$ cat src/rtl/aer_pkg.sv
// Shared constants, FSM state encoding and helpers for the address-event bus.
// Sender-side arbiter/encoder and receiver both pull AER_ADDR_W / AER_N_NEURONS
// from here so the two ends of the link always agree on the address space.
package aer_pkg;

    localparam int unsigned AER_ADDR_W    = 4;
    localparam int unsigned AER_N_NEURONS = 16;

    // Receiver handshake FSM states.
    typedef enum logic [1:0] {
        ST_WAIT_LOW = 2'd0,
        ST_IDLE     = 2'd1,
        ST_ACK      = 2'd2
    } aer_state_e;

    // Ceiling log2; returns 0 for inputs of 0 or 1.
    function automatic int unsigned clog2(input int unsigned value);
        int unsigned result;
        result = 0;
        while ((result < 31) && ((32'd1 << result) < value)) begin
            result++;
        end
        return result;
    endfunction

endpackage

$ cat src/rtl/aer_receiver_if.sv
// Address-event request/acknowledge link between encoder (master) and
// receiver (slave).
//   spike_in   : request, master -> slave
//   address_in : source neuron index, stable while spike_in is high
//   ack_out    : acknowledge, slave -> master
interface aer_receiver_if
    import aer_pkg::*;
#(
    parameter int unsigned ADDR_W = AER_ADDR_W
);

    logic              spike_in;
    logic [ADDR_W-1:0] address_in;
    logic              ack_out;

    modport master (
        output spike_in,
        output address_in,
        input  ack_out
    );

    modport slave (
        input  spike_in,
        input  address_in,
        output ack_out
    );

endinterface

$ cat src/rtl/aer_event_fifo.sv
// Synchronous single-clock FIFO holding pending event addresses.
//   clk, rst_n : clock, async active-low reset
//   push_i     : write wdata_i (ignored when full)
//   wdata_i    : entry to write
//   pop_i      : drop head entry (ignored when empty)
//   head_c     : current head entry (combinational read)
//   full_c     : no free slot
//   empty_c    : no stored entry
//   level_o    : registered occupancy
module aer_event_fifo
    import aer_pkg::*;
#(
    parameter int unsigned WIDTH = AER_ADDR_W,
    parameter int unsigned DEPTH = 4
) (
    input  logic                    clk,
    input  logic                    rst_n,
    input  logic                    push_i,
    input  logic [WIDTH-1:0]        wdata_i,
    input  logic                    pop_i,
    output logic [WIDTH-1:0]        head_c,
    output logic                    full_c,
    output logic                    empty_c,
    output logic [clog2(DEPTH):0]   level_o
);

    localparam int unsigned PTR_W = clog2(DEPTH);
    localparam int unsigned LVL_W = PTR_W + 1;

    logic [WIDTH-1:0] mem_q [DEPTH];
    // Pointers carry one extra wrap bit to tell full from empty.
    logic [PTR_W:0]   wr_q, wr_d;
    logic [PTR_W:0]   rd_q, rd_d;
    logic [PTR_W:0]   level_q, level_d;
    logic             do_push, do_pop;

    assign empty_c = (wr_q == rd_q);
    assign full_c  = (wr_q[PTR_W] != rd_q[PTR_W]) &&
                     (wr_q[PTR_W-1:0] == rd_q[PTR_W-1:0]);
    assign head_c  = mem_q[rd_q[PTR_W-1:0]];
    assign level_o = level_q;

    // Pointer and occupancy next-state.
    always_comb begin
        do_push = push_i && !full_c;
        do_pop  = pop_i && !empty_c;
        wr_d    = wr_q;
        rd_d    = rd_q;
        level_d = level_q;
        if (do_push) begin
            wr_d = wr_q + LVL_W'(1);
        end
        if (do_pop) begin
            rd_d = rd_q + LVL_W'(1);
        end
        case ({do_push, do_pop})
            2'b10:   level_d = level_q + LVL_W'(1);
            2'b01:   level_d = level_q - LVL_W'(1);
            default: level_d = level_q;
        endcase
    end

    // Pointer/occupancy registers.
    always_ff @(posedge clk or negedge rst_n) begin
        if (!rst_n) begin
            wr_q    <= '0;
            rd_q    <= '0;
            level_q <= '0;
        end else begin
            wr_q    <= wr_d;
            rd_q    <= rd_d;
            level_q <= level_d;
        end
    end

    // Storage needs no reset; pointers define what is valid.
    always_ff @(posedge clk) begin
        if (do_push) begin
            mem_q[wr_q[PTR_W-1:0]] <= wdata_i;
        end
    end

endmodule

$ cat src/rtl/aer_receiver.sv
// Receiving end of the address-event spike bus: 4-phase req/ack capture,
// address range check, event buffering and one-hot spike re-emission.
//   clk, rst_n  : clock, async active-low reset
//   bus         : req/ack/address link from the encoder (slave side)
//   out_en      : drain enable, 0 stalls emission
//   spikes_out  : one-hot single-cycle spike pulse per popped event
//   fifo_level  : buffered event count
//   event_count : saturating count of accepted in-range events
//   addr_err    : sticky, an out-of-range address was received
module aer_receiver
    import aer_pkg::*;
#(
    parameter int unsigned N_NEURONS  = AER_N_NEURONS,
    parameter int unsigned ADDR_W     = AER_ADDR_W,
    parameter int unsigned FIFO_DEPTH = 4,
    parameter int unsigned CNT_W      = 16
) (
    input  logic                        clk,
    input  logic                        rst_n,
    aer_receiver_if.slave               bus,
    input  logic                        out_en,
    output logic [N_NEURONS-1:0]        spikes_out,
    output logic [clog2(FIFO_DEPTH):0]  fifo_level,
    output logic [CNT_W-1:0]            event_count,
    output logic                        addr_err
);

    aer_state_e             state_q, state_d;

    logic                   ack_q, ack_d;
    logic [N_NEURONS-1:0]   spikes_q, spikes_d;
    logic [CNT_W-1:0]       cnt_q, cnt_d;
    logic                   err_q, err_d;

    logic                   capture_c;
    logic                   push_c;
    logic                   pop_c;
    logic                   addr_ok_c;
    logic                   full_c;
    logic                   empty_c;
    logic [ADDR_W-1:0]      head_c;

    assign addr_ok_c = (32'(bus.address_in) < N_NEURONS);

    // State register; reset lands in WAIT_LOW so a request held across
    // reset must drop before it can be captured.
    always_ff @(posedge clk or negedge rst_n) begin
        if (!rst_n) begin
            state_q <= ST_WAIT_LOW;
        end else begin
            state_q <= state_d;
        end
    end

    // Next-state: backpressure is simply staying in IDLE while full.
    always_comb begin
        state_d = state_q;
        case (state_q)
            ST_WAIT_LOW: if (!bus.spike_in)              state_d = ST_IDLE;
            ST_IDLE:     if (bus.spike_in && !full_c)    state_d = ST_ACK;
            ST_ACK:      if (!bus.spike_in)              state_d = ST_IDLE;
            default:                                     state_d = ST_WAIT_LOW;
        endcase
    end

    // Output/datapath decode. Push uses only this cycle's full flag, so a
    // simultaneous pop never opens a slot for the same-cycle request.
    always_comb begin
        capture_c = (state_q == ST_IDLE) && bus.spike_in && !full_c;
        push_c    = capture_c && addr_ok_c;
        pop_c     = out_en && !empty_c;
        ack_d     = (state_d == ST_ACK);
        spikes_d  = '0;
        cnt_d     = cnt_q;
        err_d     = err_q;
        if (pop_c) begin
            spikes_d = N_NEURONS'(1) << head_c;
        end
        if (push_c && (cnt_q != '1)) begin
            cnt_d = cnt_q + CNT_W'(1);
        end
        if (capture_c && !addr_ok_c) begin
            err_d = 1'b1;
        end
    end

    // Registered outputs.
    always_ff @(posedge clk or negedge rst_n) begin
        if (!rst_n) begin
            ack_q    <= 1'b0;
            spikes_q <= '0;
            cnt_q    <= '0;
            err_q    <= 1'b0;
        end else begin
            ack_q    <= ack_d;
            spikes_q <= spikes_d;
            cnt_q    <= cnt_d;
            err_q    <= err_d;
        end
    end

    aer_event_fifo #(
        .WIDTH (ADDR_W),
        .DEPTH (FIFO_DEPTH)
    ) u_fifo (
        .clk     (clk),
        .rst_n   (rst_n),
        .push_i  (push_c),
        .wdata_i (bus.address_in),
        .pop_i   (pop_c),
        .head_c  (head_c),
        .full_c  (full_c),
        .empty_c (empty_c),
        .level_o (fifo_level)
    );

    assign bus.ack_out = ack_q;
    assign spikes_out  = spikes_q;
    assign event_count = cnt_q;
    assign addr_err    = err_q;

endmodule

$ cat src/flat_wrapper.sv
// flat-port wrapper written by rule: the top's interface ports become plain ports
module aer_receiver_flat import aer_pkg::*;
#(
    parameter int unsigned N_NEURONS  = AER_N_NEURONS,
    parameter int unsigned ADDR_W     = AER_ADDR_W,
    parameter int unsigned FIFO_DEPTH = 4,
    parameter int unsigned CNT_W      = 16
)
  (clk, rst_n, out_en, spikes_out, fifo_level, event_count, addr_err, bus_spike_in, bus_address_in, bus_ack_out);
  aer_receiver_if #(.ADDR_W(ADDR_W)) bus_i ();
  input  logic clk;
  input  logic rst_n;
  input  logic out_en;
  output logic [N_NEURONS-1:0] spikes_out;
  output logic [clog2(FIFO_DEPTH):0] fifo_level;
  output logic [CNT_W-1:0] event_count;
  output logic addr_err;
  input wire logic [$bits(bus_i.spike_in)-1:0] bus_spike_in;
  input wire logic [$bits(bus_i.address_in)-1:0] bus_address_in;
  output wire logic [$bits(bus_i.ack_out)-1:0] bus_ack_out;
  assign bus_i.spike_in = bus_spike_in;
  assign bus_i.address_in = bus_address_in;
  assign bus_ack_out = bus_i.ack_out;
  aer_receiver #(.N_NEURONS(N_NEURONS), .ADDR_W(ADDR_W), .FIFO_DEPTH(FIFO_DEPTH), .CNT_W(CNT_W)) u_core (.clk(clk), .rst_n(rst_n), .bus(bus_i), .out_en(out_en), .spikes_out(spikes_out), .fifo_level(fifo_level), .event_count(event_count), .addr_err(addr_err));
endmodule
$ cat config.mk
export PLATFORM = asap7
export DESIGN_NAME = aer_receiver_flat
export DESIGN_NICKNAME = d
export VERILOG_FILES = /design/src/rtl/aer_pkg.sv /design/src/rtl/aer_receiver_if.sv /design/src/rtl/aer_event_fifo.sv /design/src/rtl/aer_receiver.sv /design/src/flat_wrapper.sv
export SDC_FILE = /design/constraint.sdc
export NUM_CORES = 1
export LEC_CHECK = 0
export BUFFER_PORTS_ARGS = -buffer_cell BUFx2_ASAP7_75t_R
export CAP_MARGIN = 20
export CELL_PAD_IN_SITES_DETAIL_PLACEMENT = 2
export CELL_PAD_IN_SITES_GLOBAL_PLACEMENT = 2
export CORE_MARGIN = 3
export CORE_UTILIZATION = 35
export CORNER = WC
export CTS_BUF_LIST = BUFx16f_ASAP7_75t_R
export DETAILED_ROUTE_END_ITERATION = 10
export GPL_ROUTABILITY_DRIVEN = 0
export GPL_TIMING_DRIVEN = 0
export MAX_ROUTING_LAYER = M5
export PLACE_DENSITY = 0.75
export SKIP_CTS_REPAIR_TIMING = 1
export SLEW_MARGIN = 40
export SYNTH_ARGS = -nofsm -noshare
export SYNTH_HDL_FRONTEND = slang
export SYNTH_HIERARCHICAL = 1
export SYNTH_MINIMUM_KEEP_SIZE = 0
export SYNTH_SLANG_ARGS = --single-unit
$ cat constraint.sdc
# times in ps, capacitances in fF
create_clock -name clk -period 540 [get_ports clk]
set_input_delay 162 -clock clk [delete_from_list [all_inputs] [get_ports clk]]
set_output_delay 162 -clock clk [all_outputs]
set_load 3 [all_outputs]
$ cat asap7_excerpts/config.mk
# Excerpt of asap7/config.mk
# A value set with ?= is a default, which the design's own settings replace.
export DONT_USE_CELLS          = *x1p*_ASAP7* *xp*_ASAP7*
export DONT_USE_CELLS          += SDF* ICG*
export PLACE_DENSITY ?= 0.60
export MIN_ROUTING_LAYER       ?= M2
export MIN_CLK_ROUTING_LAYER   ?= M4
export MAX_ROUTING_LAYER       ?= M7
$ cat asap7_excerpts/tech.lef
# Excerpt of asap7/lef/asap7_tech_1x_201209.lef
LAYER M2
  TYPE ROUTING ;
  DIRECTION HORIZONTAL ;
  WIDTH 0.018 ;
  PITCH 0.045 0.036 ;
END M2
LAYER M3
  TYPE ROUTING ;
  DIRECTION VERTICAL ;
  PITCH 0.036 ;
  WIDTH 0.018 ;
END M3
LAYER M4
  TYPE ROUTING ;
  DIRECTION HORIZONTAL ;
  PITCH 0.048 ;
  WIDTH 0.024 ;
END M4
LAYER M5
  TYPE ROUTING ;
  DIRECTION VERTICAL ;
  PITCH 0.048 ;
  WIDTH 0.024 ;
END M5
LAYER M6
  TYPE ROUTING ;
  DIRECTION HORIZONTAL ;
  PITCH 0.064 ;
  WIDTH 0.032 ;
END M6
LAYER M7
  TYPE ROUTING ;
  DIRECTION VERTICAL ;
  PITCH 0.064 ;
  WIDTH 0.032 ;
  TYPE ROUTING ;
  DIRECTION VERTICAL ;
END M7
# Excerpt of asap7/lef/asap7sc7p5t_28_R_1x_220121a.lef
SITE asap7sc7p5t
  CLASS CORE ;
  SIZE 0.054 BY 0.270 ;
END asap7sc7p5t
$ cat asap7_excerpts/setRC.tcl
# Excerpt of asap7/setRC.tcl
# Resistance in kohm and capacitance in fF, per um of wire. Final timing uses extracted values instead.
set_layer_rc -layer M2 -resistance 4.62311E-02 -capacitance 1.84542E-01
set_layer_rc -layer M3 -resistance 3.63251E-02 -capacitance 1.53955E-01
set_layer_rc -layer M4 -resistance 2.03083E-02 -capacitance 1.89434E-01
set_layer_rc -layer M5 -resistance 1.93005E-02 -capacitance 1.71593E-01
set_layer_rc -layer M6 -resistance 1.18619E-02 -capacitance 1.76146E-01
set_layer_rc -layer M7 -resistance 1.25311E-02 -capacitance 1.47030E-01
set_wire_rc -signal -resistance 3.23151E-02 -capacitance 1.73323E-01
set_wire_rc -clock -resistance 5.13971E-02 -capacitance 1.44549E-01
$ cat asap7_excerpts/cells.lib
/* Parts of the Liberty data used for synthesis and timing (excerpt, values as in the source).
   Cells: for some kinds of gate, the type with the most instances after synthesis of the first run.
   Some cells of the worst setup path after synthesis of the first run are included. Delay tables
   are given for some arcs of that path, cut to the rows and columns near its slews and loads. Where
   several tables fit an arc's edges, the slowest sets its delay; tables that set no delay on this
   path are left out. Further tables are examples, with their first few index points only. All files
   have the units and conditions of the first. Other cells, attributes and tables are omitted. */
/* asap7/lib/NLDM/asap7sc7p5t_AO_RVT_SS_nldm_211120.lib.gz */
library (asap7sc7p5t_AO_RVT_SS_nldm_211120) {
  delay_model : table_lookup;
  capacitive_load_unit (1,ff);
  leakage_power_unit : "1pW";
  time_unit : "1ps";
  voltage_unit : "1V";
  nom_temperature : 100;
  nom_voltage : 0.63;
  operating_conditions (PVT_0P63V_100C) {
    process : 1;
    temperature : 100;
    voltage : 0.63;
  }
  lu_table_template (delay_template_7x7_x1) {
    variable_1 : input_net_transition;
    variable_2 : total_output_net_capacitance;
  }
  cell (AO21x1_ASAP7_75t_R) {
    area : 0.08748;
    leakage_power () {
      value : 1595.57;
    }
    pin (Y) {
      direction : output;
      function : "(A1 * A2) + (B)";
      max_capacitance : 46.08;
      timing () {
        related_pin : "A2";
        timing_sense : positive_unate;
        timing_type : combinational;
        cell_fall (delay_template_7x7_x1) {
          index_1 ("5, 10, 20");
          index_2 ("0.72, 1.44");
          values ( \
            "28.6796, 33.2512", \
            "29.8134, 34.3991", \
            "32.7014, 37.2763" \
          );
        }
      }
    }
    pin (A1) {
      direction : input;
      capacitance : 0.514506;
    }
    pin (A2) {
      direction : input;
      capacitance : 0.528252;
    }
    pin (B) {
      direction : input;
      capacitance : 0.529141;
    }
  }
}
/* asap7/lib/NLDM/asap7sc7p5t_INVBUF_RVT_SS_nldm_220122.lib.gz */
library (asap7sc7p5t_INVBUF_RVT_SS_nldm_211120) {
  lu_table_template (delay_template_7x7_x1) {
    variable_1 : input_net_transition;
    variable_2 : total_output_net_capacitance;
  }
  power_lut_template (power_template_7x7_x1) {
    variable_1 : input_transition_time;
    variable_2 : total_output_net_capacitance;
  }
  cell (BUFx2_ASAP7_75t_R) {
    area : 0.0729;
    pin (Y) {
      direction : output;
      function : "A";
      max_capacitance : 92.16;
      timing () {
        related_pin : "A";
        timing_sense : positive_unate;
        timing_type : combinational;
        cell_fall (delay_template_7x7_x1) {
          index_1 ("5, 10, 20, 40");
          index_2 ("2.88, 5.76");
          values ( \
            "32.3373, 40.2369", \
            "33.9744, 41.8852", \
            "37.607, 45.5072", \
            "44.6455, 52.5143" \
          );
        }
      }
    }
    pin (A) {
      direction : input;
      capacitance : 0.5065;
    }
  }
  cell (INVx1_ASAP7_75t_R) {
    area : 0.04374;
    leakage_power () {
      value : 707.158;
    }
    pin (Y) {
      direction : output;
      function : "!A";
      max_capacitance : 46.08;
      timing () {
        related_pin : "A";
        timing_sense : negative_unate;
        timing_type : combinational;
        cell_fall (delay_template_7x7_x1) {
          index_1 ("40, 80, 160");
          index_2 ("0.72, 1.44, 2.88");
          values ( \
            "17.9629, 23.5335, 31.9242", \
            "24.2246, 32.2549, 44.0278", \
            "32.7812, 43.8698, 60.0924" \
          );
        }
      }
      internal_power () {
        related_pin : "A";
        rise_power (power_template_7x7_x1) {
          index_1 ("5, 10, 20");
          index_2 ("0.72, 1.44, 2.88");
          values ( \
            "0.0958784, 0.0973585, 0.0984107", \
            "0.0931376, 0.0952473, 0.0964876", \
            "0.0899971, 0.0914557, 0.09301" \
          );
        }
      }
    }
    pin (A) {
      direction : input;
      capacitance : 0.578766;
    }
  }
}
/* asap7/lib/NLDM/asap7sc7p5t_SEQ_RVT_SS_nldm_220123.lib */
library (asap7sc7p5t_SEQ_RVT_SS_nldm_220123) {
  lu_table_template (delay_template_7x7) {
    variable_1 : input_net_transition;
    variable_2 : total_output_net_capacitance;
  }
  power_lut_template (passive_power_template_7x1) {
    variable_1 : input_transition_time;
  }
  cell (DFFASRHQNx1_ASAP7_75t_R) {
    area : 0.37908;
    leakage_power () {
      value : 4004.39;
    }
    pin (QN) {
      direction : output;
      function : "IQN";
      max_capacitance : 46.08;
      timing () {
        related_pin : "CLK";
        timing_sense : non_unate;
        timing_type : rising_edge;
        cell_fall (delay_template_7x7) {
          index_1 ("5, 10");
          index_2 ("2.88, 5.76");
          values ( \
            "103.894, 124.444", \
            "105.75, 126.286" \
          );
        }
      }
    }
    pin (CLK) {
      direction : input;
      capacitance : 0.433982;
      internal_power () {
        when : "(!D * !RESETN * !SETN * !QN)";
        rise_power (passive_power_template_7x1) {
          index_1 ("5, 10, 20");
          values ( \
            "0.212268, 0.210696, 0.208206" \
          );
        }
      }
    }
    pin (D) {
      direction : input;
      capacitance : 0.527811;
    }
    pin (RESETN) {
      direction : input;
      capacitance : 0.704025;
    }
    pin (SETN) {
      direction : input;
      capacitance : 1.02641;
    }
    ff (IQN,IQNN) {
      clear : "!SETN";
      clocked_on : "CLK";
      next_state : "!D";
      preset : "!RESETN";
    }
  }
}
/* asap7/lib/NLDM/asap7sc7p5t_SIMPLE_RVT_SS_nldm_211120.lib.gz */
library (asap7sc7p5t_SIMPLE_RVT_SS_nldm_211120) {
  lu_table_template (delay_template_7x7_x1) {
    variable_1 : input_net_transition;
    variable_2 : total_output_net_capacitance;
  }
  cell (AND3x1_ASAP7_75t_R) {
    area : 0.08748;
    leakage_power () {
      value : 1507.8;
    }
    pin (Y) {
      direction : output;
      function : "(A * B * C)";
      max_capacitance : 46.08;
      timing () {
        related_pin : "C";
        timing_sense : positive_unate;
        timing_type : combinational;
        cell_fall (delay_template_7x7_x1) {
          index_1 ("10, 20, 40");
          index_2 ("0.72, 1.44, 2.88");
          values ( \
            "23.9155, 27.985, 35.3525", \
            "27.5578, 31.6213, 39.0076", \
            "34.0864, 38.1808, 45.5834" \
          );
        }
      }
    }
    pin (A) {
      direction : input;
      capacitance : 0.548668;
    }
    pin (B) {
      direction : input;
      capacitance : 0.511133;
    }
    pin (C) {
      direction : input;
      capacitance : 0.510343;
    }
  }
  cell (NOR2x1_ASAP7_75t_R) {
    area : 0.08748;
    leakage_power () {
      value : 1352.53;
    }
    pin (Y) {
      direction : output;
      function : "(!A * !B)";
      max_capacitance : 46.08;
    }
    pin (A) {
      direction : input;
      capacitance : 0.940205;
    }
    pin (B) {
      direction : input;
      capacitance : 0.955654;
    }
  }
  cell (XNOR2x2_ASAP7_75t_R) {
    area : 0.16038;
    pin (Y) {
      direction : output;
      function : "(A * B) + (!A * !B)";
      max_capacitance : 92.16;
      timing () {
        related_pin : "B";
        timing_sense : negative_unate;
        timing_type : combinational;
        when : "!A";
        cell_rise (delay_template_7x7_x1) {
          index_1 ("5, 10, 20");
          index_2 ("1.44, 2.88");
          values ( \
            "42.586, 47.8199", \
            "43.8185, 49.056", \
            "46.7809, 52.0103" \
          );
        }
      }
    }
    pin (A) {
      direction : input;
      capacitance : 0.902191;
    }
    pin (B) {
      direction : input;
      capacitance : 0.858791;
    }
  }
}
# Use of the excerpt's cells after synthesis of the first run
# synth_cells_by_type
lib_cell	n	total_area_um2
INVx1	57	2.493
DFFASRHQNx1	43	16.300
AO21x1	27	2.362
NOR2x1	27	2.362
AND3x1	26	2.274
XNOR2x2	11	1.764
BUFx2	7	0.510
types not in the excerpt (23)	108	15.192
all cells	306	43.259

# Slew, load and delay along the worst setup path after synthesis of the first run
# OpenSTA, ideal clock, no wires.
# synth_launch
path_kind	register to register
launch_clock_arrival_ps	0.0
# synth_arcs
lib_cell	arc	edge_in_out	in_slew_ps	load_cap_fF	arc_delay_ps	out_arrival_ps
DFFASRHQNx1	CLK -> QN	rise -> fall	0.0	4.87	116.3	116.3
XNOR2x1	B -> Y	fall -> fall	78.7	1.92	53.0	169.3
AND3x1	C -> Y	fall -> fall	38.6	1.05	35.5	204.8
OR2x2	A -> Y	fall -> fall	16.2	0.51	35.1	239.9
BUFx2	A -> Y	fall -> fall	14.3	4.65	40.4	280.3
NOR2x1	A -> Y	fall -> rise	30.2	2.90	35.3	315.5
BUFx2	A -> Y	rise -> rise	53.5	5.79	55.3	370.8
INVx1	A -> Y	rise -> fall	47.1	0.51	17.3	388.1
OR4x1	C -> Y	fall -> fall	17.4	0.53	56.5	444.6
OA21x2	B -> Y	fall -> fall	21.1	0.53	27.9	472.6
AO21x1	A2 -> Y	fall -> fall	13.5	0.77	31.2	503.7
XNOR2x2	B -> Y	fall -> rise	16.6	0.53	42.5	546.2
# synth_capture
t_arrival_ps	546.2
t_required_ps	505.6
setup_slack_ps	-40.6

==> results of run 1 <==
[sequential cells by signal, indices dropped and copies added, names as in the netlist]
signal,flops
u_core/u_fifo/mem_q,16
u_core/spikes_out,16
u_core/u_fifo/level_o,3
u_core/event_count,16
u_core/u_fifo/rd_q,3
u_core/bus.ack_out,1
u_core/state_q,1
u_core/u_fifo/wr_q,3
[per-layer routing]
layer,vias up,global-route usage,part of all wire
M1,1149,-,-
M2,1611,0.08310,0.41
M3,94,0.07426,0.49
M4,31,0.01732,0.070
M5,0,0.009383,0.022
M6,0,-,0
M7,-,-,0
[cell families (layout without fill, tap and decap cells)]
logic type,after synthesis,in the layout,synth area share
AO/OA/AOI/OAI,49,49,0.1176
flip-flops,59,59,0.4847
buffers and inverters,71,148,0.09302
XOR/XNOR,22,22,0.08426
AND/OR/NAND/NOR,102,102,0.2174
other,3,44,0.003033
[power groups by stage]
stage | registers (mW) | clock network, mW | logic, mW
detailed placement | 0.188 | 0 | 0.289
floorplan | 0.183 | 0 | 0.242
global placement | 0.187 | 0 | 0.284
global route | 0.189 | 0.143 | 0.324
CTS | 0.187 | 0.140 | 0.290
finish | 0.185 | 0.138 | 0.306
[metrics by stage]
step	area (µm²)	hold slack (ps)	util
after detailed placement	51.15	87.64	0.4278
after floorplan	45.26	82.46	-
after global routing	55.80	93.66	0.4667
final	55.80	87.48	0.4667
after global placement	50.72	87.93	0.4243
after CTS	54.43	87.71	0.4552
[worst paths after layout]
check,startpoint,end,depth (start not counted)
hold / removal,u_core/event_count[15]$_DFFE_PN0P_,u_core/event_count[15]$_DFFE_PN0P_,1
hold reg to reg,u_core/event_count[15]$_DFFE_PN0P_,u_core/event_count[15]$_DFFE_PN0P_,1
max in group asynchronous,rst_n,u_core/spikes_out[9]$_DFF_PN0_,2
setup / recovery,u_core/u_fifo/rd_q[2]$_DFFE_PN0P_,u_core/u_fifo/wr_q[1]$_DFFE_PN0P_,10
setup reg to reg,u_core/u_fifo/rd_q[2]$_DFFE_PN0P_,u_core/u_fifo/wr_q[1]$_DFFE_PN0P_,10
min in group asynchronous,rst_n,u_core/event_count[9]$_DFFE_PN0P_,1
[Yosys cell counts, drive strengths merged, types with 5 or more instances]
cell,number,area share
OR5,5,0.013
NOR2,27,0.055
NAND2,9,0.018
OA21,6,0.014
XOR2,5,0.019
OR3,5,0.010
DFFHQN,16,0.11
AO21,27,0.055
INV,57,0.058
BUF,14,0.035
AND2,11,0.022
XNOR2,17,0.065
OR4,11,0.026
DFFASRHQN,43,0.38
AND3,26,0.053
[area by class of cell]
class | count | share of cell area
Clock buffer | 9 | 0.05174
Sequential cell | 59 | 0.3758
Inverter | 57 | 0.04468
Buffer | 13 | 0.02744
Timing Repair Buffer | 62 | 0.08597
Tie cell | 44 | 0.03449
Tap cell | 80 | 0.04181
Clock inverter | 7 | 0.007055
Multi-Input combinational cell | 173 | 0.3311
[critical path, delay by kind of cell, from the launching register on]
kind	cells	cell delay [ps]
AOI/OAI and AO/OA	1	54
buffers and inverters	3	106
DFF	1	109
and+or+nand+nor	4	126
xor gates and xnor gates	2	106
==> qor.csv, run 1 <==
stage,metric,value,unit
run_status,outcome,"complete, no violations",
final_layout,share of cells above drive strength 1,0.3066,
final_layout,area of the multi-input gates,18.47,µm²
worst_hold_path,Hold Crit Class,reg2reg,
floorplan,die height,17.12,µm
sta,fin worst setup slack,2.629,ps
sta,Tmin final,537.4,ps
final_layout,FILL cells,795,
place,IO buf count,43,
setup_path,CP cell instances,XOR2x2 > AND3x2 > OR2x6 > NOR2x2 > BUFx6f > OA31x2 > BUFx2 > BUFx2 > NAND2x1 > XNOR2x2,
cts,Num CTS Buffers,9,
routing,M2 Routed Length,391,µm
synth,average size of a mapped cell,0.1414,µm²
pwr,Reg power frac,0.294,
synth,Synth Instances,306,
global_routing,largest net degree at the start of global routing,17,
routing,Final Routed Wirelength,952,µm
routing,number of detailed-route iterations in the first pass,2,
floorplan,Std-Cell Rows,40,
floorplan,Core ar.,119.6,µm²
routing,routed via count,2885,
routing,antenna-violating nets left,0,
setup_path,CP required,571,ps
cts,Root Buffer,BUFx16f,
floorplan,DIE AREA,293.0,µm²
sta,Slew headroom,0.7204,
final_layout,final cell count without fillers,504,
synth,ys flop type,DFFASRHQNx1,
synth,Ys Warns,34,
pwr,VDD IR max,4766,µV
pwr,P per Cell Area,11280,nW/µm²
cts,# H-tree levels,3,
pwr,overall power,629.3,µW
cts,Clock transition at path regs,14,ps
final_layout,Syn-to-layout area delta,28.99,%
routing,Residual DRC,0,
pwr,Clock power frac,0.220,
sta,RSZ-0062 raised after global routing,yes,
pwr,Psw,230.3,µW
final_layout,"commonest non-fill, non-tap cell in the layout",BUFx2,
sta,final setup TNS,0,ps
place,dpl hpwl,709.4,µm
pwr,Gate power share,0.486,
setup_path,arrival time worst endpoint,569,ps
setup_path,Reg2Reg Setup Slack,3,ps
sta,worst-margin pin slew,89.47,ps
synth,"Seq/Total Area, Yosys",0.4847,
place,"worst slack, placed",-25.83,ps
synth,#FFs+latches synth,59,
pwr,LEAKAGE,602.9,nW
cts,CTS sink cnt,59,
routing,Via density,5.724,
global_routing,first-pass GRT wire length,1.463,mm
routing,wire per inst,1.889,µm
sta,Worst Clk Skew,4.538,ps
final_layout,Reg area,20.97,µm²
setup_path,CP max stage delay,109,ps
final_layout,Inserted Diodes,0,
cts,Worst-Skew Late Latency,64,ps
sta,Pins Over Slew Limit,0,
place,placed insts,472,
synth,Cell variety after synth,30,
sta,post-route clock period utilization,0.9951,
pwr,Sw Ratio,0.3659,
final_layout,fin nets,427,
setup_path,crit-path max FO,8,
cts,Clock Tree Buf Depth,2,
floorplan,die width,17.12,µm
setup_path,Crit Path Category,reg2reg,
global_routing,number of global-route vias before repair,2857,
routing,Detailed Route Iter0 Violations,45,
routing,routed wl M3,471,µm
synth,synthesized cell area,43.26,µm²
global_routing,GRT Total Usage,0.04921,
cts,CTS tree,done,
sta,Finish-stage setup viols,0,
sta,Fin. Hold Viols,0,
synth,fraction of synthesis flops using an asynchronous set or reset pin,0.7288,
routing,M4 WL,67,µm
setup_path,Worst Setup Start Kind,register,
floorplan,Initial Util,0.3618,
setup_path,CP most frequent cell,BUFx2,
floorplan,IO Count,45,
setup_path,CP Capture Type,register,
global_routing,GRT overflow,0,
setup_path,CP max-delay cell,DFFASRHQNx1,
pwr,design internal power,398.4,µW
final_layout,most frequent cells in the layout,"64 x BUFx2, 61 x INVx1, 43 x DFFASRHQNx1, 43 x TIEHIx1, 27 x AO21x1",
sta,Max Freq,1861,MHz
flow_run,Max-Cap Viols,0,
Note: power is estimated with default switching activity, not from simulation.
==> run 2, diff against run 1 <==
--- a/config.mk
+++ b/config.mk
@@ -5,6 +5,7 @@
 export SDC_FILE = /design/constraint.sdc
 export NUM_CORES = 1
 export LEC_CHECK = 0
+export ABC_AREA = 1
 export BUFFER_PORTS_ARGS = -buffer_cell BUFx2_ASAP7_75t_R
 export CAP_MARGIN = 20
 export CELL_PAD_IN_SITES_DETAIL_PLACEMENT = 2
==> qor.csv, run 2 <==
stage,metric,value,unit,change
sta,Max Freq,1925,MHz,was 1861 MHz
synth,fraction of synthesis flops using an asynchronous set or reset pin,0.7288,,unchanged
synth,synthesized cell area,48.03,µm²,was 43.26 µm²
sta,worst-margin pin slew,137.1,ps,was 89.47 ps
global_routing,first-pass GRT wire length,1.644,mm,was 1.463 mm
final_layout,fin area,61.43,µm²,was 55.80 µm²
global_routing,largest net degree at the start of global routing,20,,was 17
cts,Num CTS Buffers,9,,unchanged
pwr,Clock power frac,0.249,,was 0.220
sta,post-route clock period utilization,0.9619,,was 0.9951
floorplan,Core ar.,132.3,µm²,was 119.6 µm²
synth,#FFs+latches synth,59,,unchanged
setup_path,crit-path max FO,9,,was 8
synth,top cell type's share of synthesized area,0.3394,,was 0.3768
cts,Clock transition at path regs,15,ps,was 14 ps
sta,hold slack,93.59,ps,was 87.48 ps
pwr,LEAKAGE,646.1,nW,was 602.9 nW
synth,ys flop type,DFFASRHQNx1,,unchanged
synth,adder-cell share of the synthesized area,0,,unchanged
routing,Detailed Route Iter0 Violations,56,,was 45
worst_hold_path,Hold Crit Class,reg2reg,,unchanged
sta,Finish-stage setup viols,0,,unchanged
flow_run,Max-Cap Viols,0,,unchanged
routing,number of detailed-route iterations in the first pass,4,,was 2
setup_path,Worst Setup Start Kind,register,,unchanged
setup_path,arrival time worst endpoint,549,ps,was 569 ps
place,IO buf count,43,,unchanged
place,dpl hpwl,804.4,µm,was 709.4 µm
synth,average size of a mapped cell,0.1380,µm²,was 0.1414 µm²
routing,wire per inst,1.863,µm,was 1.889 µm
cts,Root Buffer,BUFx16f,,unchanged
pwr,Gate power share,0.482,,was 0.486
synth,Synth Instances,348,,was 306
synth,"count leader, synth",INVx1,,unchanged
routing,Final Routed Wirelength,1.032,mm,was 952 µm
final_layout,Syn-to-layout area delta,27.90,%,was 28.99%
final_layout,fin nets,473,,was 427
run_status,outcome,"complete, no violations",,unchanged
floorplan,IO Count,45,,unchanged
final_layout,"commonest non-fill, non-tap cell in the layout",INVx1,,was BUFx2
setup_path,Crit Path Category,reg2reg,,unchanged
routing,routed via count,3077,,was 2885
sta,Slew headroom,0.5716,,was 0.7204
final_layout,share of cells above drive strength 1,0.2915,,was 0.3066
final_layout,Inserted Diodes,0,,unchanged
pwr,Sw Ratio,0.4003,,was 0.3659
floorplan,Initial Util,0.3631,,was 0.3618
routing,M4 WL,54,µm,was 67 µm
global_routing,GRT overflow,0,,unchanged
place,DP Area,55.91,µm²,was 51.15 µm²
routing,antenna-violating nets left,0,,unchanged
synth,Synth area leaders,"DFFASRHQNx1 34%, DFFHQNx1 9.7%, NAND2x1 7.8%",,"was DFFASRHQNx1 38%, DFFHQNx1 11%, INVx1 5.8%"
final_layout,most frequent cells in the layout,"62 x INVx1, 61 x BUFx2, 43 x NAND2x1, 43 x DFFASRHQNx1, 43 x TIEHIx1",,"was 64 x BUFx2, 61 x INVx1, 43 x DFFASRHQNx1, 43 x TIEHIx1, 27 x AO21x1"
sta,Pins Over Slew Limit,0,,unchanged
synth,post-synthesis compound-gate area fraction,0.1321,,was 0.1176
synth,Ys Warns,34,,unchanged
cts,Clock Tree Buf Depth,2,,unchanged
cts,Worst-Skew Late Latency,65,ps,was 64 ps
global_routing,GRT Total Usage,0.05303,,was 0.04921
pwr,P per Cell Area,10370,nW/µm²,was 11280 nW/µm²
cts,CTS sink cnt,59,,unchanged
floorplan,DIE AREA,313.8,µm²,was 293.0 µm²
pwr,VDD IR max,2872,µV,was 4766 µV
pwr,Psw,255.1,µW,was 230.3 µW
setup_path,CP Capture Type,register,,unchanged
floorplan,Std-Cell Rows,42,,was 40
floorplan,die height,17.71,µm,was 17.12 µm
sta,Worst Clk Skew,4.553,ps,was 4.538 ps
place,placed insts,518,,was 472
floorplan,die width,17.71,µm,was 17.12 µm
synth,synth cell count leaders,"61 x INVx1, 43 x DFFASRHQNx1, 43 x NAND2x1, 40 x NOR2x1, 18 x AOI21x1",,"was 57 x INVx1, 43 x DFFASRHQNx1, 27 x AO21x1, 27 x NOR2x1, 26 x AND3x1"
final_layout,FILL cells,852,,was 795
synth,XOR/XNOR Fraction of Synth Area,0.06527,,was 0.08426
synth,"Seq/Total Area, Yosys",0.4366,,was 0.4847
synth,largest family of logic cells by synthesized area,simple AND/OR/NAND/NOR gates,,unchanged
global_routing,number of global-route vias before repair,3064,,was 2857
pwr,design internal power,381.5,µW,was 398.4 µW
setup_path,CP required,569,ps,was 571 ps
synth,Simple-Gate Fraction of Synth Area,0.2811,,was 0.2174
synth,Cell variety after synth,29,,was 30
routing,Residual DRC,0,,unchanged
routing,M2 Routed Length,454,µm,was 391 µm
cts,# H-tree levels,3,,unchanged
sta,Fin. Hold Viols,0,,unchanged
routing,routed wl M3,487,µm,was 471 µm
cts,CTS tree,done,,unchanged
routing,Via density,5.554,,was 5.724
synth,"area leader, netlist",DFFASRHQNx1,,unchanged
final_layout,final cell count without fillers,554,,was 504
sta,Tmin final,519.4,ps,was 537.4 ps
pwr,Reg power frac,0.269,,was 0.294
[run 2: cell count changes after synthesis, moves of 13 or more]
cell / change
AO21x1: -18
NOR2x1: +13
NAND2x1: +34
AND4x1: +15
AND3x1: -19
AOI21x1: +15
[run 2: cell type report]
type / instances / area, µm² / share of cell area
timing repair buffer: 64 / 5.176 / 0.08426
sequential: 59 / 20.97 / 0.3413
inverter: 68 / 3.135 / 0.05103
tap: 84 / 2.449 / 0.03988
tie: 44 / 1.925 / 0.03133
clock inverter: 5 / 0.2770 / 0.004510
clock buffer: 11 / 3.528 / 0.05744
buffer: 8 / 0.8456 / 0.01377
multi-input combinational: 211 / 23.12 / 0.3765
[run 2: kinds of logic after synthesis]
group	count (synthesis)
AND/OR/NAND/NOR	134
buffers and inverters	76
flip-flops	59
AO/OA/AOI/OAI	57
XOR/XNOR	19
other	3
[run 2: metrics by stage]
step	setup WS [ps]	setup TNS (ps)	total power, mW	utilization
after floorplan	-5.381	-10.28	0.4139	-
after global placement	-55.23	-817.7	0.4589	0.4191
after detailed placement	-60.87	-921.8	0.4666	0.4227
after CTS	-64.03	-955.4	0.6271	0.4515
after global routing	-2.202	-3.099	0.6682	0.4644
final	20.56	0	0.6372	0.4644
[run 2: layer usage]
metal / part of all wire / track usage / vias up
M1: - / - / 1265
M6: 0 / - / 0
M2: 0.44 / 0.09007 / 1706
M4: 0.052 / 0.01523 / 33
M5: 0.035 / 0.01624 / 0
M7: 0 / - / -
M3: 0.47 / 0.07705 / 73
[run 2: path summary, 6_finish.rpt]
check	start	end	slack, ps	cells past startpoint
max reg2reg	u_core/u_fifo/wr_q[1]$_DFFE_PN0P_	u_core/u_fifo/level_o[0]$_DFFE_PN0P_	21	13
min reg2reg	u_core/event_count[15]$_DFFE_PN0P_	u_core/event_count[15]$_DFFE_PN0P_	94	1
min	u_core/event_count[15]$_DFFE_PN0P_	u_core/event_count[15]$_DFFE_PN0P_	94	1
max	u_core/u_fifo/wr_q[1]$_DFFE_PN0P_	u_core/u_fifo/level_o[0]$_DFFE_PN0P_	21	13
max in group asynchronous	rst_n	u_core/u_fifo/level_o[1]$_DFFE_PN0P_	366	2
min in group asynchronous	rst_n	u_core/event_count[11]$_DFFE_PN0P_	97	1
[run 2: power by group through the flow]
stage / registers (mW) / clock network [mW] / logic (mW)
floorplan: 0.170 / 0 / 0.244
finish: 0.171 / 0.159 / 0.307
global placement: 0.173 / 0 / 0.286
detailed placement: 0.174 / 0 / 0.293
CTS: 0.172 / 0.161 / 0.294
global route: 0.174 / 0.165 / 0.329
[run 2: worst max-delay path, cell delays in order (launching register included)]
cell	delay [ps]
DFFASRHQNx1	94
BUFx6f	42
XNOR2x1	38
NAND2x2	36
NOR2x1	26
NOR2x1	30
NAND2x2	24
INVx3	24
INVx2	15
AOI21x1	21
BUFx6f	37
NAND2x1	24
NAND2x1	32
XOR2x1	36
==> run 3, diff against run 2 <==
--- a/config.mk
+++ b/config.mk
@@ -6,7 +6,7 @@
 export NUM_CORES = 1
 export LEC_CHECK = 0
 export ABC_AREA = 1
-export BUFFER_PORTS_ARGS = -buffer_cell BUFx2_ASAP7_75t_R
+export BUFFER_PORTS_ARGS = -buffer_cell BUFx4_ASAP7_75t_R
 export CAP_MARGIN = 20
 export CELL_PAD_IN_SITES_DETAIL_PLACEMENT = 2
 export CELL_PAD_IN_SITES_GLOBAL_PLACEMENT = 2
==> qor.csv, run 3 (synthesis results as in run 2) <==
stage,metric,value,unit,change
floorplan,DIE AREA,313.8,µm²,unchanged
place,IO buf count,43,,unchanged
sta,Tmin final,513.0,ps,was 519.4 ps
cts,CTS tree,done,,unchanged
sta,worst-margin pin slew,157.2,ps,was 137.1 ps
setup_path,crit-path max FO,9,,unchanged
routing,Final Routed Wirelength,1.018,mm,was 1.032 mm
routing,wire per inst,1.848,µm,was 1.863 µm
place,dpl hpwl,790.8,µm,was 804.4 µm
floorplan,IO Count,45,,unchanged
cts,Clock transition at path regs,15,ps,about the same
global_routing,first-pass GRT wire length,1.633,mm,was 1.644 mm
setup_path,CP max stage delay,92,ps,was 94 ps
floorplan,die width,17.71,µm,unchanged
setup_path,CP max-delay cell,DFFASRHQNx1,,unchanged
pwr,P per Cell Area,10270,nW/µm²,was 10370 nW/µm²
floorplan,Initial Util,0.3631,,unchanged
floorplan,die height,17.71,µm,unchanged
routing,M4 WL,55,µm,was 54 µm
final_layout,"commonest non-fill, non-tap cell in the layout",INVx1,,unchanged
final_layout,Syn-to-layout area delta,28.78,%,was 27.90%
sta,Fin. Hold Viols,0,,unchanged
sta,Max Freq,1949,MHz,was 1925 MHz
cts,Root Buffer,BUFx16f,,unchanged
setup_path,r2r endpoint,u_core/u_fifo/level_o[0]$_DFFE_PN0P_,,unchanged
floorplan,Std-Cell Rows,42,,unchanged
final_layout,FILL cells,856,,was 852
final_layout,fin area,61.85,µm²,was 61.43 µm²
sta,Slew headroom,0.5088,,was 0.5716
setup_path,CP startpoint,u_core/u_fifo/wr_q[1]$_DFFE_PN0P_,,unchanged
setup_path,CP Capture Type,register,,unchanged
sta,hold slack,91.92,ps,was 93.59 ps
cts,# H-tree levels,3,,unchanged
run_status,outcome,"complete, no violations",,unchanged
setup_path,Worst R2R Start,u_core/u_fifo/wr_q[1]$_DFFE_PN0P_,,unchanged
routing,routed via count,3124,,was 3077
final_layout,final cell count without fillers,551,,was 554
worst_hold_path,Hold Crit Class,reg2reg,,unchanged
cts,CTS sink cnt,59,,unchanged
setup_path,Reg2Reg Setup Slack,27,ps,was 21 ps
pwr,VDD IR max,3135,µV,was 2872 µV
floorplan,Core ar.,132.3,µm²,unchanged
global_routing,GRT Total Usage,0.05246,,was 0.05303
worst_hold_path,hold path cells,1,,unchanged
sta,post-route clock period utilization,0.9499,,was 0.9619
setup_path,R2R cell count,11,,was 13
setup_path,CP endpoint,u_core/u_fifo/level_o[0]$_DFFE_PN0P_,,unchanged
routing,Residual DRC,0,,unchanged
routing,routed wl M3,481,µm,was 487 µm
sta,Finish-stage setup viols,0,,unchanged
routing,number of detailed-route iterations in the first pass,4,,unchanged
global_routing,GRT overflow,0,,unchanged
routing,Via density,5.670,,was 5.554
place,"worst slack, placed",-61.60,ps,was -60.87 ps
flow_run,Max-Cap Viols,0,,unchanged
sta,RSZ-0062 raised after global routing,no,,
setup_path,CP required,570,ps,was 569 ps
pwr,LEAKAGE,687.6,nW,was 646.1 nW
global_routing,largest net degree at the start of global routing,44,,was 20
routing,M2 Routed Length,448,µm,was 454 µm
setup_path,Worst Setup Start Kind,register,,unchanged
sta,Worst Clk Skew,4.613,ps,was 4.553 ps
cts,Clock Tree Buf Depth,2,,unchanged
cts,Worst-Skew Late Latency,65,ps,about the same
sta,fin worst setup slack,27.04,ps,was 20.56 ps
final_layout,fin nets,470,,was 473
pwr,overall power,635.1,µW,was 637.2 µW
routing,Detailed Route Iter0 Violations,47,,was 56
global_routing,number of global-route vias before repair,3084,,was 3064
routing,antenna-violating nets left,0,,unchanged
place,DP Area,56.69,µm²,was 55.91 µm²
final_layout,most frequent cells in the layout,"62 x INVx1, 43 x BUFx4, 43 x NAND2x1, 43 x DFFASRHQNx1, 43 x TIEHIx1",,"was 62 x INVx1, 61 x BUFx2, 43 x NAND2x1, 43 x DFFASRHQNx1, 43 x TIEHIx1"
routing,top layer used by detailed routing,M5,,unchanged
setup_path,CP cell instances,BUFx6f > XNOR2x1 > NAND2x2 > NOR2x1 > INVx1 > AND2x2 > INVx1 > AOI21x1 > NAND2x1 > NAND2x1 > XOR2x1,,was BUFx6f > XNOR2x1 > NAND2x2 > NOR2x1 > NOR2x1 > NAND2x2 > INVx3 > INVx2 > AOI21x1 > BUFx6f > NAND2x1 > NAND2x1 > XOR2x1
setup_path,Crit Path Category,reg2reg,,unchanged
setup_path,arrival time worst endpoint,543,ps,was 549 ps
sta,Pins Over Slew Limit,0,,unchanged
place,placed insts,516,,was 518
final_layout,share of cells above drive strength 1,0.2869,,was 0.2915
final_layout,Inserted Diodes,0,,unchanged
cts,Num CTS Buffers,9,,unchanged
## run 3: cell types whose count changed in the layout (fill, tap and decap cells not counted)
cell | before | now
BUFx2 | 61 | 20
BUFx4 | 0 | 43
BUFx12 | 2 | 0
BUFx3 | 3 | 0
BUFx16f | 11 | 10
INVx3 | 2 | 3
## run 3: per-layer routing
layer,global-route usage,vias up
M7,-,-
M6,-,0
M5,0.01675,0
M4,0.01523,34
M3,0.07612,99
M2,0.08845,1731
M1,-,1260
## run 3: worst max-delay path: cells and delay by family, from the launching register on
| kind | cells | cell delay (ps) |
|---|---|---|
| AND/OR/NAND/NOR | 5 | 175 |
| buffers and inverters | 3 | 84 |
| AO/OA/AOI/OAI | 1 | 49 |
| flip-flops | 1 | 92 |
| XOR/XNOR | 2 | 73 |
## run 3: where the power goes
group          switching, mW  leakage [nW]  internal (mW)
Combinational          0.180           472          0.134
Sequential            0.0259           140          0.145
Clock                 0.0479          75.0          0.101
Total                  0.254           688          0.380
## run 3: cell type report
class | instances | area (µm²) | area share
Clock inverter | 6 | 0.3499 | 0.005658
Sequential cell | 59 | 20.97 | 0.3390
Buffer | 8 | 0.8456 | 0.01367
Tie cell | 44 | 1.925 | 0.03112
Tap cell | 84 | 2.449 | 0.03960
Multi-Input combinational cell | 211 | 23.12 | 0.3739
Clock buffer | 10 | 3.208 | 0.05186
Inverter | 68 | 3.135 | 0.05068
Timing Repair Buffer | 61 | 5.847 | 0.09453
## run 3: worst min path at each step
stage | start | end | slack (ps)
detailed placement | u_core/event_count[15]$_DFFE_PN0P_ | u_core/event_count[15]$_DFFE_PN0P_ | 94
finish | u_core/event_count[15]$_DFFE_PN0P_ | u_core/event_count[15]$_DFFE_PN0P_ | 92
CTS | u_core/event_count[15]$_DFFE_PN0P_ | u_core/event_count[15]$_DFFE_PN0P_ | 94
global placement | u_core/u_fifo/wr_q[2]$_DFFE_PN0P_ | u_core/u_fifo/wr_q[2]$_DFFE_PN0P_ | 94
floorplan | u_core/event_count[15]$_DFFE_PN0P_ | u_core/event_count[15]$_DFFE_PN0P_ | 86
global route | u_core/event_count[15]$_DFFE_PN0P_ | u_core/event_count[15]$_DFFE_PN0P_ | 97
## run 3: metrics by stage
stage,TNS [ps],util
final,0,0.4676
after floorplan,-10.28,-
after global placement,-805.5,0.4286
after global routing,0,0.4676
after detailed placement,-942.2,0.4286
after CTS,-918.4,0.4555
